File: src/rtl/iot_pkg.sv
// rtl/iot_pkg.sv - shared constants, tx state enum and byte-select helper for the iot blocks
package iot_pkg;

  localparam int BYTES_PER_WORD          = 16;
  localparam int DEFAULT_WORDS_PER_FRAME = 8;
  localparam int WORD_W                  = 128;

  typedef enum logic {
    IDLE = 1'b0,
    SEND = 1'b1
  } tx_state_e;

  // Byte k of a word, MSB first: k=0 is bits [127:120].
  function automatic logic [7:0] word_byte(input logic [WORD_W-1:0] w, input logic [3:0] k);
    logic [WORD_W-1:0] s;
    s = w << (8 * k);
    return s[WORD_W-1 -: 8];
  endfunction

endpackage

File: src/rtl/iot_tx_if.sv
// rtl/iot_tx_if.sv - word write port, busy back-pressure and serialized byte stream
interface iot_tx_if;
  import iot_pkg::*;

  logic              wr_valid;
  logic [WORD_W-1:0] wr_data;
  logic              wr_ready;
  logic              busy;
  logic              in_en;
  logic [7:0]        iot_in;
  logic [3:0]        byte_idx;
  logic [2:0]        word_idx;
  logic              frame_done;

  modport master (
    output wr_valid, wr_data, busy,
    input  wr_ready, in_en, iot_in, byte_idx, word_idx, frame_done
  );

  modport slave (
    input  wr_valid, wr_data, busy,
    output wr_ready, in_en, iot_in, byte_idx, word_idx, frame_done
  );

endinterface

File: src/rtl/iot_tx_fifo.sv
// rtl/iot_tx_fifo.sv - power-of-two word FIFO with registered full/empty flags
module iot_tx_fifo
  import iot_pkg::*;
#(
  parameter int DEPTH = 4,
  parameter int WIDTH = WORD_W
) (
  input  logic             clk,
  input  logic             rst,
  input  logic             push,
  input  logic [WIDTH-1:0] push_data,
  input  logic             pop,
  output logic [WIDTH-1:0] head,
  output logic             full,
  output logic             empty
);

  localparam int AW = $clog2(DEPTH);

  logic [WIDTH-1:0] mem [DEPTH];
  logic [AW-1:0]    wr_ptr;
  logic [AW-1:0]    rd_ptr;
  logic [AW:0]      count;
  logic [AW:0]      count_n;
  logic             do_push;
  logic             do_pop;

  // A full FIFO refuses a push even when a pop happens on the same edge.
  assign do_push = push && !full;
  assign do_pop  = pop && !empty;
  assign head    = mem[rd_ptr];

  always_comb begin
    count_n = count;
    if (do_push && !do_pop)
      count_n = count + 1'b1;
    else if (do_pop && !do_push)
      count_n = count - 1'b1;
  end

  always_ff @(posedge clk or posedge rst) begin
    if (rst) begin
      wr_ptr <= '0;
      rd_ptr <= '0;
      count  <= '0;
      full   <= 1'b0;
      empty  <= 1'b1;
    end else begin
      if (do_push) wr_ptr <= wr_ptr + 1'b1;
      if (do_pop)  rd_ptr <= rd_ptr + 1'b1;
      count <= count_n;
      full  <= (count_n == (AW+1)'(DEPTH));
      empty <= (count_n == '0);
    end
  end

  always_ff @(posedge clk) begin
    if (do_push) mem[wr_ptr] <= push_data;
  end

endmodule

File: src/rtl/iot_tx.sv
// rtl/iot_tx.sv - serializes queued 128-bit words into MSB-first bytes with word/frame tracking
module iot_tx
  import iot_pkg::*;
#(
  parameter int DEPTH           = 4,
  parameter int WORDS_PER_FRAME = DEFAULT_WORDS_PER_FRAME
) (
  input  logic   clk,
  input  logic   rst,
  iot_tx_if.slave bus
);

  localparam logic [2:0] LAST_WORD = 3'(WORDS_PER_FRAME - 1);

  tx_state_e         state, state_n;
  logic [3:0]        byte_q, byte_n;
  logic [2:0]        word_q, word_n;
  logic              in_en_q, in_en_n;
  logic [7:0]        iot_in_q, iot_in_n;
  logic              fd_q, fd_n;
  logic              ready_en;
  logic              pop;
  logic              push;
  logic              fifo_full;
  logic              fifo_empty;
  logic [WORD_W-1:0] head;

  // ready_en holds wr_ready low until the first edge after reset release.
  assign bus.wr_ready   = ready_en && !fifo_full;
  assign push           = bus.wr_valid && bus.wr_ready;
  assign bus.in_en      = in_en_q;
  assign bus.iot_in     = iot_in_q;
  assign bus.byte_idx   = byte_q;
  assign bus.word_idx   = word_q;
  assign bus.frame_done = fd_q;

  iot_tx_fifo #(
    .DEPTH (DEPTH),
    .WIDTH (WORD_W)
  ) u_fifo (
    .clk       (clk),
    .rst       (rst),
    .push      (push),
    .push_data (bus.wr_data),
    .pop       (pop),
    .head      (head),
    .full      (fifo_full),
    .empty     (fifo_empty)
  );

  // Busy is only sampled in IDLE; once a word starts it always runs 16 bytes.
  always_comb begin
    state_n  = state;
    byte_n   = '0;
    word_n   = word_q;
    in_en_n  = 1'b0;
    iot_in_n = '0;
    fd_n     = 1'b0;
    pop      = 1'b0;
    case (state)
      IDLE: begin
        if (!fifo_empty && !bus.busy) begin
          state_n  = SEND;
          in_en_n  = 1'b1;
          iot_in_n = word_byte(head, 4'd0);
        end
      end
      SEND: begin
        if (byte_q == 4'(BYTES_PER_WORD - 1)) begin
          pop     = 1'b1;
          state_n = IDLE;
          word_n  = (word_q == LAST_WORD) ? 3'd0 : word_q + 3'd1;
        end else begin
          byte_n   = byte_q + 4'd1;
          in_en_n  = 1'b1;
          iot_in_n = word_byte(head, byte_n);
          fd_n     = (byte_n == 4'(BYTES_PER_WORD - 1)) && (word_q == LAST_WORD);
        end
      end
      default: state_n = IDLE;
    endcase
  end

  always_ff @(posedge clk or posedge rst) begin
    if (rst) begin
      state    <= IDLE;
      byte_q   <= '0;
      word_q   <= '0;
      in_en_q  <= 1'b0;
      iot_in_q <= '0;
      fd_q     <= 1'b0;
      ready_en <= 1'b0;
    end else begin
      state    <= state_n;
      byte_q   <= byte_n;
      word_q   <= word_n;
      in_en_q  <= in_en_n;
      iot_in_q <= iot_in_n;
      fd_q     <= fd_n;
      ready_en <= 1'b1;
    end
  end

endmodule

File: src/flat_wrapper.sv
// flat-port wrapper written by rule: the top's interface ports become plain ports
module iot_tx_flat import iot_pkg::*;
#(
  parameter int DEPTH           = 4,
  parameter int WORDS_PER_FRAME = DEFAULT_WORDS_PER_FRAME
)
  (clk, rst, bus_wr_valid, bus_wr_data, bus_busy, bus_wr_ready, bus_in_en, bus_iot_in, bus_byte_idx, bus_word_idx, bus_frame_done);
  iot_tx_if bus_i ();
  input  logic clk;
  input  logic rst;
  input wire logic [$bits(bus_i.wr_valid)-1:0] bus_wr_valid;
  input wire logic [$bits(bus_i.wr_data)-1:0] bus_wr_data;
  input wire logic [$bits(bus_i.busy)-1:0] bus_busy;
  output wire logic [$bits(bus_i.wr_ready)-1:0] bus_wr_ready;
  output wire logic [$bits(bus_i.in_en)-1:0] bus_in_en;
  output wire logic [$bits(bus_i.iot_in)-1:0] bus_iot_in;
  output wire logic [$bits(bus_i.byte_idx)-1:0] bus_byte_idx;
  output wire logic [$bits(bus_i.word_idx)-1:0] bus_word_idx;
  output wire logic [$bits(bus_i.frame_done)-1:0] bus_frame_done;
  assign bus_i.wr_valid = bus_wr_valid;
  assign bus_i.wr_data = bus_wr_data;
  assign bus_i.busy = bus_busy;
  assign bus_wr_ready = bus_i.wr_ready;
  assign bus_in_en = bus_i.in_en;
  assign bus_iot_in = bus_i.iot_in;
  assign bus_byte_idx = bus_i.byte_idx;
  assign bus_word_idx = bus_i.word_idx;
  assign bus_frame_done = bus_i.frame_done;
  iot_tx #(.DEPTH(DEPTH), .WORDS_PER_FRAME(WORDS_PER_FRAME)) u_core (.clk(clk), .rst(rst), .bus(bus_i));
endmodule
File: config.mk
export PLATFORM = ihp-sg13g2
export DESIGN_NAME = iot_tx_flat
export DESIGN_NICKNAME = d
export VERILOG_FILES = /design/src/rtl/iot_pkg.sv /design/src/rtl/iot_tx_if.sv /design/src/rtl/iot_tx_fifo.sv /design/src/rtl/iot_tx.sv /design/src/flat_wrapper.sv
export SDC_FILE = /design/constraint.sdc
export NUM_CORES = 1
export LEC_CHECK = 0
export ABC_AREA = 0
export ABC_CLOCK_PERIOD_IN_PS = 3000
export BUFFER_PORTS_ARGS = -buffer_cell sg13g2_buf_2
export CORE_MARGIN = 18
export CORE_UTILIZATION = 57
export CTS_CLUSTER_SIZE = 8
export DETAILED_ROUTE_END_ITERATION = 7
export PLACE_DENSITY = 0.86
export SYNTH_ARGS = -nofsm -noshare
export SYNTH_HDL_FRONTEND = slang
export SYNTH_HIERARCHICAL = 1
export SYNTH_SLANG_ARGS = --single-unit
File: constraint.sdc
create_clock -name clk -period 3 [get_ports clk]
set_input_delay 0.45 -clock clk [delete_from_list [all_inputs] [get_ports clk]]
set_output_delay 0.45 -clock clk [all_outputs]
set_load 0.02 [all_outputs]
After elaboration in Yosys (flattened, before gate mapping)

Memories as Yosys holds them, arrays and structs flattened.
Cells that the tools add are included.

Bits in registers: 27
RAM bits: 512
Input bits: 132
Output and inout port bits: 18
Logic and storage cells: 56
Memories: 1

Memory list:

| name              | depth | width | rd ports | clocked after Yosys merged registers in | wr ports | line              | RTL |
|---|---|---|---|---|---|---|---|
| u_core.u_fifo.mem | 4     | 128   | 1        | 0                                       | 1        | iot_tx_fifo.sv:20 | `logic [WIDTH-1:0] mem [DEPTH];` |

$add $sub $neg: 6
Equal/unequal tests: 4
Shift-type cells: 1
Multiplexer cells: 17
Bitwise logic cells: 1
Reduce and logical (&&, ||, !) cells: 15

Operators by type and width:

| operator            | count |
|---|---|
| $shl 128x7->128     | 1 |
| $mux 8              | 2 |
| $pmux 8 s2          | 1 |
| $mux 3              | 3 |
| $eq 4x4->1 const B  | 2 |
| $logic_and 1x1->1   | 8 |
| $mux 1              | 8 |
| $mux 4              | 2 |
| $add 3x1->3 const B | 2 |
| $eq 3x3->1 const B  | 2 |
| $logic_not 1->1     | 5 |
| $add 2x1->2 const B | 2 |
| $add 4x1->4 const B | 1 |
| $logic_not 3->1     | 1 |
| $sub 3x1->3 const B | 1 |
| $pmux 1 s2          | 1 |
| $reduce_and 2->1    | 1 |
| $not 1->1           | 1 |

Longest topological paths before layout

Gate-level depths: netlist of the first run.

Word-level depth: 9
Gate-level depth with buffers: 9
Mapped depth without buffers: 6

Modules after synthesis

Netlist of the first run, hierarchy kept.

By module, submodules not included:

| module      | instances | cells an instance | area each (um2) | sequential area each (um2) |
|---|---|---|---|---|
| iot_tx_fifo | 1         | 1296              | 42349.9         | 25523.2 |
| iot_tx      | 1         | 235               | 3465.2          | 881.8 |

Least setup slack after synthesis of the first run

Ideal clock, no wire load.

Path type: reg-to-reg
Start point: register u_core.u_fifo.rd_ptr[0]
End point: register u_core.iot_in_q[3], in the netlist u_core/bus.iot_in[3]
Setup time: 0.119 ns
Arrival time: 1.265 ns
Required time: 2.881 ns
Slack: 1.616 ns
Stages on the path, launching flop included: 9
Path buffers: 3
Clock period less this slack: 1.384 ns
Path through: dfrbpq_1 > buf_2 > buf_2 > buf_4 > mux4_1 > mux4_1 > a221oi_1 > nor4_1 > a21o_1

Cells in the longest elaborated chain, start to end: 4
Elaborated cells between the ends (all ways): 5
Classes of those cells: shift (1); mux (3); memory (1)

RTL lines:

| element                | line              | RTL |
|---|---|---|
| from (decl)            | iot_tx_fifo.sv:22 | `logic [AW-1:0] rd_ptr;` |
| from (signal assigned) | iot_tx_fifo.sv:50 | `if (do_pop) rd_ptr <= rd_ptr + 1'b1;` |
| $mem_v2 4x128          | --                |  |
| net u_core.head[91]    | iot_tx.sv:26      | `logic [WORD_W-1:0] head;` |
| $shl 128x7->128        | iot_pkg.sv:16     | `s = w << (8 * k);` |
| $mux 8                 | iot_tx.sv:69      | `if (byte_q == 4'(BYTES_PER_WORD - 1)) begin` |
| $pmux 8 s2             | iot_tx.sv:60      | `case (state)` |
| net u_core.iot_in_n[3] | iot_tx.sv:19      | `logic [7:0] iot_in_q, iot_in_n;` |
| to (signal assigned)   | iot_tx.sv:98      | `iot_in_q <= iot_in_n;` |
| to (decl)              | iot_tx.sv:19      |  |

The timed path passes the listed nets, and every way through them passes these cells.
A chain may end at the register's enable or synchronous reset.

Final worst setup path of the first run

Start point: register u_core.byte_q[0], in the netlist u_core/bus.byte_idx[0]
End point: register u_core.u_fifo.count[2]

Cells in the longest elaborated chain, start to end: 7
Elaborated cells between the ends (all ways): 9
Classes of those cells: eq/ne (1); mux (4); reduce/logical (4)

RTL lines:

| element                                                     | line                                 | RTL |
|---|---|---|
| from (decl)                                                 | iot_tx.sv:16                         | `logic [3:0] byte_q, byte_n;` |
| from (signal assigned)                                      | iot_tx.sv:95                         | `byte_q <= byte_n;` |
| $eq 4x4->1 (*)                                              | iot_tx.sv:69                         |  |
| $mux 1 (*)                                                  | iot_tx.sv:69                         |  |
| $mux 1 (*)                                                  | iot_tx.sv:60                         |  |
| net u_core.pop                                              | iot_tx.sv:22                         | `logic pop;` |
| $logic_and 1x1->1 (*)                                       | iot_tx_fifo.sv:30                    | `assign do_pop = pop && !empty;` |
| $logic_and 1x1->1 / $logic_not 1->1 (equally long branches) | iot_tx_fifo.sv:37, iot_tx_fifo.sv:35 |  |
| $mux 3 / $logic_and 1x1->1 (equally long branches)          | iot_tx_fifo.sv:37, iot_tx_fifo.sv:35 |  |
| $mux 3 (*)                                                  | iot_tx_fifo.sv:35                    | `if (do_push && !do_pop)` |
| net u_core.u_fifo.count_n[2]                                | iot_tx_fifo.sv:24                    | `logic [AW:0] count_n;` |
| to (signal assigned)                                        | iot_tx_fifo.sv:51                    | `count <= count_n;` |
| to (decl)                                                   | iot_tx_fifo.sv:23                    | `logic [AW:0] count;` |

The timed path passes the listed nets; every way through them passes the cells marked *.

==> summary.md, run 1 <==
| Metric | Value |
|---|---|
| Post-Synthesis Cells | 1531 |
| CTS root buf | buf_16 |
| Tot GR Track Use | 0.107 |
| CP startpoint kind | flip-flop |
| Clock share of power | 0.230 |
| Min-delay worst type | reg -> reg |
| # setup viols final | 0 |
| Seq/Total Area, Yosys | 0.576 |
| Leak Pwr | 2020 nW |
| Sequential power share | 0.529 |
| Commonest non-fill, non-tap cell in the layout | dfrbpq_1 |
| Worst Skew | 0.00733 ns |
| Crit path largest cell delay | 0.38 ns |
| CTS tree | done |
| Worst slew pin tran | 0.452 ns |
| Endpoints failing hold | 0 |
| Port Buffers | 149 |
| Int Pwr | 23.7 mW |
| Synth top area share | 0.576 |
| N_diodes | 0 |
| Initial Util | 0.578 |
| Ys flop type | dfrbpq_1 |
| Global route total overflow | 0 |
| First-pass GRT wire length | 126000 µm |
| Antenna violations before repair | 0 |
| CORE AREA | 79200 µm² |
| Fin crit share | 0.688 |
| Max clock buf depth | 3 |
| Die area | 102000 µm² |
| Most frequent cells in the layout | dfrbpq_1 (539), mux2_1 (523), tiehi (513), buf_2 (175), buf_1 (144) |
| CTS clk-pin slew, worst paths | 0.02 ns |
| Failing checks | max-fanout violations |
| Num tapcells | 0 |
| Drt first-iter violations | 869 |
| Relative slew margins | 0.820 |
| Final-stage net count | 2464 |
| Max stage delay cell, worst path | buf_1 |
| Worst EP required | 3.19 ns |
| Initial DRT Pass Iterations | 4 |
| # fillers | 3182 |
| Minimum clock period | 2.07 ns |
| Worst setup margin | 0.935 ns |
| I/O pin cnt | 150 |
| Worst-path cell chain | buf_1 -> nand3_1 -> nor3_2 -> nand2_2 -> and4_1 -> a21oi_1 -> xnor2_1 |
| H-Tree Depth | 4 |
| Crit end category | flip-flop |
| Synthesized area | 45800 µm² |
| Fraction of layout cells with a size suffix above 1 | 0.122 |
| CTS Sinks | 539 |
| Aggregate routed wire length | 84200 µm |
| Vias | 14600 |
| Routability cong. | 0.492 |
| Pins over their fanout limit | 1 |
| Mapped Avg Cell Area | 29.9 µm² |
| Final core occ | 0.683 |
| Switch share | 0.215 |
| Kind of critical path | reg -> reg |
| CP Data Arrival Time | 2.26 ns |
| Largest net degree at the start of global routing | 17 |
| Vias per Instance | 6.23 |
| Synth area leader | dfrbpq_1 |
| Ys Warns | 5 |
| Combinational Power Share | 0.241 |
| VDD IR max | 0.0101 V |
| Max_cap viols | 0 |
| HPWL after detailed placement | 63000 µm |
| Fin Hold WS | 0.306 ns |
| Cts bufs inserted | 85 |
| Placement Cell Area | 49600 µm² |
| Sw Pwr | 6.50 mW |
| Die height | 320 µm |
| Crit-path max FO | 8 |
| Distinct cells, synth | 34 |
| Antenna-violating nets left | 0 |
| R2r setup slk | 0.93 ns |
| Slew Viols, Final | 0 |
| Cts-stage hold buffer count | 0 |
| RSZ-0062 raised after global routing | false |
| F_max | 484 MHz |
| PD cells | 559 nW/µm² |
| Post-cts resize count | 0 |
| Synth area leaders | dfrbpq_1 (58%), mux2_1 (21%), mux4_1 (12%) |
| Crit path max-delay family | simple AND/OR/NAND/NOR gates |
| Die W | 320 µm |
| Fin Setup TNS | 0 ns |
| Number of setup buffers added after CTS | 0 |
| Finished layout cell area | 54100 µm² |
| Skew-Pair Late Insertion Delay | 0.32 ns |
| Buffers and inverters on the worst path | 1 |
| Status | finished with violations |
| Vias in the first global route | 16100 |
| DR DRC count | 0 |
| Pre-CTS setup slack | 0.785 ns |
| Core Rows | 74 |
| Synth Register Bits | 539 |
| Area grow syn2layout | 18.0% |
| Wire per inst | 35.9 µm |
==> per-stage QoR <==
stage | std cells | power [mW]
after global placement | 2245 | 22.8
after CTS | 2343 | 30.2
after global routing | 2343 | 31.2
after floorplan | 2042 | 21.4
after detailed placement | 2245 | 23.1
final | 2343 | 30.2
==> worst reg2reg max path: stages (launching register included) <==
cell	delay, ns
dfrbpq_1	0.29
buf_1	0.38
nand3_1	0.37
nor3_2	0.31
nand2_2	0.20
and4_1	0.17
a21oi_1	0.10
xnor2_1	0.11
==> cell type report <==
cell class	count	area, µm²	share of cell area
repair buffers	322	2690	0.0497
inverters	9	49.0	0.000906
tie cells	513	3720	0.0688
clock buffers	98	4450	0.0822
multi-input cells	862	16800	0.310
flip-flops and latches	539	26400	0.488
==> registers in the layout, summed over array words and instances, names as in the netlist, 2 cells and up <==
signal / cells
u_core/u_fifo/rd_ptr: 2
u_core/bus.byte_idx: 4
u_core/u_fifo/count: 3
u_core/bus.iot_in: 8
u_core/u_fifo/mem: 512
u_core/u_fifo/wr_ptr: 2
u_core/bus.word_idx: 3
==> kinds of logic (layout without fill, tap and decap cells) <==
group	Yosys count	count (layout)	share of synthesized area
multiplexers	664	664	0.324
flip-flops	539	539	0.576
buffers and inverters	128	429	0.0572
AND/OR/NAND/NOR	120	120	0.0236
AO/OA/AOI/OAI	65	65	0.0141
XOR/XNOR	13	13	0.00412
other	2	513	0.000317
==> path summary, 6_finish.rpt <==
path | depth (start not counted) | endpoint | start
worst max-delay path | 7 | u_core/u_fifo/count[2] | u_core/bus.byte_idx[0]
worst min-delay path | 1 | u_core/bus.word_idx[2] | u_core/bus.word_idx[2]
worst max register to register | 7 | u_core/u_fifo/count[2] | u_core/bus.byte_idx[0]
max in group asynchronous | 5 | u_core/bus.iot_in[4] | rst
min in group asynchronous | 2 | u_core/u_fifo/full | rst
worst min register to register | 1 | u_core/bus.word_idx[2] | u_core/bus.word_idx[2]
==> cell usage after synthesis (all sizes together), types with 3 or more instances <==
library cell and count:
nand3 12, nand2 21, dfrbpq 539, a221oi 6
and2 7, nor3 17, nand4 3, nor2b 11
a22oi 10, nand2b 19, a21oi 15, mux4 141
inv 9, o21ai 33, buf 119, nor4 3
mux2 523, nor2 23, xnor2 12
==> power groups by stage <==
stage               combinational, mW  sequential, mW  clock (mW)
floorplan                        6.00            15.4           0
global placement                 6.97            15.8           0
detailed placement               7.12            16.0           0
CTS                              7.25            16.0        6.97
global route                     7.77            16.2        7.23
finish                           7.28            16.0        6.95
==> layer usage <==
| layer | wire length (µm) | part of all wire | GRT usage | vias to the layer above |
|---|---|---|---|---|
| Metal5 | 16 | 0.00019 | 0 | - |
| Metal4 | 1880 | 0.022 | 0.00301 | 2 |
| Metal3 | 37400 | 0.44 | 0.170 | 241 |
| Metal2 | 44900 | 0.53 | 0.264 | 6945 |
| Metal1 | - | - | - | 7410 |
(Power assumes the default switching activity.)
==> run 2: changes to the inputs <==
- ABC_CLOCK_PERIOD_IN_PS: 3000 -> 1700
- CORE_UTILIZATION: 57 -> 54
- clock period: 3 -> 1.7 ns (I/O delays scaled with it)
==> summary.md, run 2 (synthesized netlist as in run 1, its figures left out) <==
| Metric | Value |
|---|---|
| Commonest non-fill, non-tap cell in the layout | dfrbpq_1 |
| Leak Pwr | 2280 nW (+13%) |
| DR DRC count | 0 (unchanged) |
| Die area | 107000 µm² (+4.9%) |
| HPWL after detailed placement | 64800 µm (+2.9%) |
| Vias in the first global route | 16400 (+1.9%) |
| Status | finished with violations |
| Most flops, register | u_core/u_fifo/mem |
| I/O pin cnt | 150 (unchanged) |
| Number of setup buffers added after CTS | 0 (unchanged) |
| # setup viols final | 0 (unchanged) |
| Pins over their fanout limit | 1 (unchanged) |
| Max_cap viols | 0 (unchanged) |
| Worst EP required | 1.90 ns (-1.29 ns) |
| Final-stage net count | 2495 (+1.3%) |
| VDD IR max | 0.0125 V (+23%) |
| First-pass GRT wire length | 131000 µm (+3.9%) |
| Vias per Instance | 6.30 (+1.1%) |
| Relative slew margins | 0.783 (-0.0366) |
| Largest net degree at the start of global routing | 17 (unchanged) |
| CTS Sinks | 539 (unchanged) |
| Port Buffers | 149 (unchanged) |
| Most frequent cells in the layout | dfrbpq_1 (539), mux2_1 (523), tiehi (513), buf_2 (205), mux4_1 (141) |
| CP startpoint kind | flip-flop |
| Layout Cells excl Fill | 2374 (+1.3%) |
| Die height | 327 µm (+2.4%) |
| CTS tree | done |
| Crit end category | flip-flop |
| Skew-Pair Late Insertion Delay | 0.33 ns (about the same) |
| Tot GR Track Use | 0.106 (-0.000870) |
| Area grow syn2layout | 20.0% |
| Largest register FFs | 512 (unchanged) |
| Aggregate routed wire length | 87700 µm (+4.3%) |
| RSZ-0062 raised after global routing | false |
| CORE AREA | 83600 µm² (+5.5%) |
| Kind of critical path | reg -> reg |
| Crit-path max FO | 8 (unchanged) |
| Num tapcells | 0 (unchanged) |
| Fin Hold WS | 0.146 ns (-0.160 ns) |
| Initial DRT Pass Iterations | 5 (+1) |
| Overall power | 53.8 mW (+78%) |
| N_diodes | 0 (unchanged) |
| Failing checks | max-fanout violations |
| Minimum clock period | 1.60 ns (-0.462 ns) |
| Finished layout cell area | 55000 µm² (+1.6%) |
| Core Rows | 76 (+2.7%) |
| H-Tree Depth | 4 (unchanged) |
| Antenna violations before repair | 0 (unchanged) |
| CTS clk-pin slew, worst paths | 0.03 ns (about the same) |
| Slew Viols, Final | 0 (unchanged) |
| Min-delay worst type | in -> reg |
| Placed cells | 2276 (+1.4%) |
| Die W | 327 µm (+2.4%) |
| PD cells | 979 nW/µm² (+75%) |
| Max clock buf depth | 3 (unchanged) |
| Fraction of layout cells with a size suffix above 1 | 0.151 (+0.0292) |
| Fin Setup TNS | 0 ns (unchanged) |
| Wire per inst | 37.0 µm (+2.9%) |
| Worst slew pin tran | 0.544 ns (+0.0918 ns) |
| Routability cong. | 0.496 (+0.71%) |
| CP Data Arrival Time | 1.80 ns (-0.46 ns) |
| Placement Cell Area | 50500 µm² (+1.8%) |
| Endpoints failing hold | 0 (unchanged) |
| CTS root buf | buf_16 |
| Fin crit share | 0.943 (+0.254) |
| Initial Util | 0.548 (-0.0301) |
| Cts bufs inserted | 85 (unchanged) |
| Vias | 15000 (+2.5%) |
| Drt first-iter violations | 767 (-12%) |
| Antenna-violating nets left | 0 (unchanged) |
| F_max | 624 MHz (+29%) |
| Global route total overflow | 0 (unchanged) |
| Worst Skew | 0.00985 ns (+0.00252 ns) |
| # fillers | 3406 (+7.0%) |
==> run 2: final timing paths <==
| check | start | endpoint | slack [ns] | cells after the start |
|---|---|---|---|---|
| worst min-delay path | bus_wr_data[12] | u_core/u_fifo/mem[2][12] | 0.15 | 2 |
| max in group asynchronous | rst | u_core/bus.word_idx[1] | 1.00 | 3 |
| worst min register to register | u_core/u_fifo/mem[1][27] | u_core/u_fifo/mem[1][27] | 0.31 | 1 |
| min in group asynchronous | rst | u_core/u_fifo/rd_ptr[1] | 0.27 | 2 |
| worst max register to register | u_core/u_fifo/rd_ptr[1] | u_core/bus.iot_in[4] | 0.1 | 8 |
| worst max-delay path | u_core/u_fifo/rd_ptr[1] | u_core/bus.iot_in[4] | 0.1 | 8 |
==> run 2: layout make-up <==
cell class	instances	area (µm²)	area share
inverter	9	49.0	0.000891
tie	513	3720	0.0677
clock buffer	98	4450	0.0809
timing repair buffer	353	3570	0.0650
sequential	539	26400	0.480
multi-input combinational	862	16800	0.305
==> run 2: report_power, final <==
| group | internal, mW | switching (mW) |
|---|---|---|
| sequential | 25.8 | 2.47 |
| clock | 8.36 | 3.94 |
| combinational | 8.07 | 5.24 |
==> run 2: repair_timing <==
item | CTS | global route
resized for setup | 0 | 2
hold buffers | 0 | 0
setup endpoints to repair | 0 | 2
hold endpoints to repair | 0 | 0
==> run 2: stage by stage <==
step	utilization	setup WS, ns
floorplan	-	0.316
global placement	0.605	0.0635
detailed placement	0.605	0.0854
CTS	0.658	0.0717
global route	0.658	0.0136
finish	0.658	0.0971
==> run 2: per-layer routing <==
layer   global-route usage  routed length (µm)  share of wire
Metal4             0.00254                2360          0.027
Metal5                   0                   0              0
Metal3               0.162               37500           0.43
Metal2               0.271               47800           0.55
==> run 2: critical path: stages, from the launching register on <==
cell and delay [ns]:
dfrbpq_1 0.23, buf_4 0.17, buf_4 0.16, buf_1 0.18, mux4_1 0.14, mux4_1 0.25, nand2b_1 0.11, nand3_1 0.12
o21ai_1 0.11
==> run 3: changes to the inputs <==
- ABC_AREA: 0 -> 1
- CORE_UTILIZATION: 54 -> 45
- PLACE_DENSITY: 0.86 -> 0.74
- SLEW_MARGIN: not set -> 10
==> summary.md, run 3 <==
| Metric | Value |
|---|---|
| Status | finished with violations |
| Failing checks | max-fanout violations |
| Antenna violations before repair | 0 (unchanged) |
| Aggregate routed wire length | 102000 µm (+16%) |
| First-pass GRT wire length | 154000 µm (+17%) |
| Slew Viols, Final | 0 (unchanged) |
| Leak Pwr | 3430 nW (+50%) |
| Vias | 22100 (+47%) |
| Worst Skew | 0.0165 ns (+0.00668 ns) |
| Worst slew pin tran | 0.547 ns (+0.00303 ns) |
| Post-Synthesis Cells | 2923 (+91%) |
| Fin Setup TNS | 0 ns (unchanged) |
| Die height | 365 µm (+11%) |
| Kind of critical path | reg -> reg |
| Buffers and inverters on the worst path | 3 (unchanged) |
| Synth area leader | dfrbpq_1 |
| Worst setup margin | 0.125 ns (+0.0276 ns) |
| Crit end category | flip-flop |
| Initial Util | 0.456 (-0.0926) |
| WL Metal2 | 50900 µm (+6.4%) |
| Wire length on Metal3 | 47000 µm (+25%) |
| CP Data Arrival Time | 1.79 ns (about the same) |
| Min-delay worst type | in -> reg |
| Antenna-violating nets left | 0 (unchanged) |
| Wire per inst | 26.4 µm (-29%) |
| Mapped Avg Cell Area | 16.6 µm² (-44%) |
| Crit path max-delay family | simple AND/OR/NAND/NOR gates |
| Most frequent cells in the layout | nand2_1 (927), dfrbpq_1 (535), tiehi (513), o21ai_1 (512), buf_1 (305) |
| HPWL after detailed placement | 79700 µm (+23%) |
| N_diodes | 0 (unchanged) |
| CTS clk-pin slew, worst paths | 0.03 ns (about the same) |
| Commonest non-fill, non-tap cell in the layout | nand2_1 |
| Layout Cells excl Fill | 3861 (+63%) |
| Die W | 365 µm (+11%) |
| Max clock buf depth | 3 (unchanged) |
| Vias per Instance | 5.71 (-9.3%) |
| Relative slew margins | 0.782 (-0.00121) |
| Synth area leaders | dfrbpq_1 (54%), nand2_1 (14%), o21ai_1 (9.6%) |
| Register area | 26400 µm² (about the same) |
| Crit path largest cell delay | 0.21 ns (-0.04 ns) |
| Largest net degree at the start of global routing | 17 (unchanged) |
| Core Rows | 86 (+13%) |
| Largest register FFs | 512 (unchanged) |
| Most flops, register | u_core/u_fifo/mem |
| Ys Warns | 5 (unchanged) |
| CORE AREA | 107000 µm² (+28%) |
| Tot GR Track Use | 0.0986 (-0.00745) |
| Placed cells | 3761 (+65%) |
| # fillers | 5931 (+74%) |
| Max stage delay cell, worst path | dfrbpq_2 |
| Minimum clock period | 1.58 ns (-0.0276 ns) |
| DR DRC count | 0 (unchanged) |
| Metal4 routed WL | 3900 µm (+65%) |
| CTS tree | done |
| RSZ-0062 raised after global routing | false |
| Pre-CTS setup slack | -0.0746 ns (-0.160 ns) |
| Synth top cells by count | nand2_1 (928), dfrbpq_1 (539), o21ai_1 (512) |
| Crit-path max FO | 8 (unchanged) |
| Global route total overflow | 0 (unchanged) |
| Drt first-iter violations | 1369 (+78%) |
| Most frequent CP cell | nand2_1 |
| Area grow syn2layout | 17.5% |
| Synthesized area | 48600 µm² (+6.0%) |
| Initial DRT Pass Iterations | 5 (unchanged) |
| Ys flop type | dfrbpq_1 |
| Fin crit share | 0.927 (-0.0162) |
| PD cells | 912 nW/µm² (-6.9%) |
| CTS root buf | buf_16 |
| Synth Register Bits | 539 (unchanged) |
| Synth top area share | 0.544 (-0.0325) |
| # setup viols final | 0 (unchanged) |
| Endpoints failing hold | 0 (unchanged) |
| Port Buffers | 149 (unchanged) |
| Num tapcells | 0 (unchanged) |
| Skew-Pair Late Insertion Delay | 0.34 ns (about the same) |
| Worst EP required | 1.91 ns (about the same) |
| VDD IR max | 0.0225 V (+80%) |
| I/O pin cnt | 150 (unchanged) |
| Distinct cells, synth | 25 (-26%) |
| Vias in the first global route | 22000 (+34%) |
| Most common cell in the synthesized netlist | nand2_1 |
| H-Tree Depth | 4 (unchanged) |
| Routability cong. | 0.499 (+0.56%) |
| CP startpoint kind | flip-flop |
| Overall power | 52.0 mW (-3.4%) |
| Cts bufs inserted | 85 (unchanged) |
| Multi-input logic area | 16800 µm² (+0.16%) |
| Fraction of layout cells with a size suffix above 1 | 0.0963 (-0.0549) |
| F_max | 635 MHz (+1.8%) |
| Final-stage net count | 3982 (+60%) |
| Pins over their fanout limit | 1 (unchanged) |
| Max_cap viols | 0 (unchanged) |
| Seq/Total Area, Yosys | 0.544 (-0.0325) |
| Die area | 133000 µm² (+24%) |
| CTS Sinks | 539 (unchanged) |
| Worst-path cell chain | buf_2 -> buf_1 -> buf_1 -> a21oi_1 -> a22oi_1 -> nand2_1 -> nand2_1 -> nor2_1 -> nand2_1 -> nand3_1 -> nand2_1 -> nand2_1 -> nand2_1 |
run 3: cell count changes in the layout (fill, tap and decap cells not counted), sizes merged, moves of 17 or more:
cell / before / now
nand2b: 19 / 2
mux4: 141 / 0
o21ai: 33 / 512
nand2: 21 / 935
nor2: 23 / 51
nor2b: 11 / 30
buf: 451 / 649
inv: 9 / 152
mux2: 523 / 0
nand3: 12 / 55
a21oi: 15 / 265
a22oi: 10 / 143
run 3: layout make-up:
| class | count | share of cell area |
|---|---|---|
| Multi-Input combinational cell | 2008 | 0.295 |
| Clock buffer | 98 | 0.0779 |
| Inverter | 152 | 0.0147 |
| Sequential cell | 539 | 0.463 |
| Timing Repair Buffer | 551 | 0.0845 |
| Tie cell | 513 | 0.0653 |
run 3: path summary, 6_finish.rpt:
| check | from | end | slack [ns] | depth (start not counted) |
|---|---|---|---|---|
| min reg2reg | u_core/u_fifo/mem[0][54] | u_core/u_fifo/mem[0][54] | 0.29 | 2 |
| max in group asynchronous | rst | u_core/bus.iot_in[7] | 1.06 | 3 |
| min | bus_wr_data[44] | u_core/u_fifo/mem[2][44] | 0.15 | 3 |
| max | u_core/u_fifo/rd_ptr[0] | u_core/bus.iot_in[7] | 0.12 | 13 |
| max reg2reg | u_core/u_fifo/rd_ptr[0] | u_core/bus.iot_in[7] | 0.12 | 13 |
| min in group asynchronous | rst | u_core/u_fifo/full | 0.22 | 2 |
run 3: kinds of logic after synthesis:
logic type,synth area share
and+or+nand+nor,0.166
AOI/OAI and AO/OA,0.177
DFF,0.544
other,0.000299
buffers and inverters,0.110
xor gates and xnor gates,0.00239
run 3: routing by layer:
layer / global-route usage / vias to the layer above / share of wire
Metal1: - / 11500 / -
Metal3: 0.167 / 600 / 0.46
Metal2: 0.231 / 9936 / 0.50
Metal5: 0 / - / 0.000059
Metal4: 0.00270 / 4 / 0.038
run 3: repair_timing:
action,CTS,global route
pin swaps,0,4
setup endpoints to repair,5,12
gates resized for setup,5,20
hold buffers,0,0
setup buffers,0,2
run 3: tightest hold or removal path, cell delays in order:
cell and delay [ns]:
buf_2 0.06, inv_1 0.07, o21ai_1 0.07
run 3: where the power goes:
part | switching [mW] | internal [mW] | total [mW]
Clock | 3.98 | 8.36 | 12.3
Combinational | 7.67 | 4.62 | 12.3
Sequential | 2.28 | 25.1 | 27.4
run 3: metrics by stage:
| step | instance area (µm²) | hold slack (ns) | util |
|---|---|---|---|
| CTS | 57000 | 0.0778 | 0.535 |
| finish | 57000 | 0.150 | 0.535 |
| floorplan | 52300 | 0.267 | - |
| global placement | 52500 | 0.277 | 0.493 |
| global route | 57000 | 0.0835 | 0.535 |
| detailed placement | 52500 | 0.281 | 0.493 |
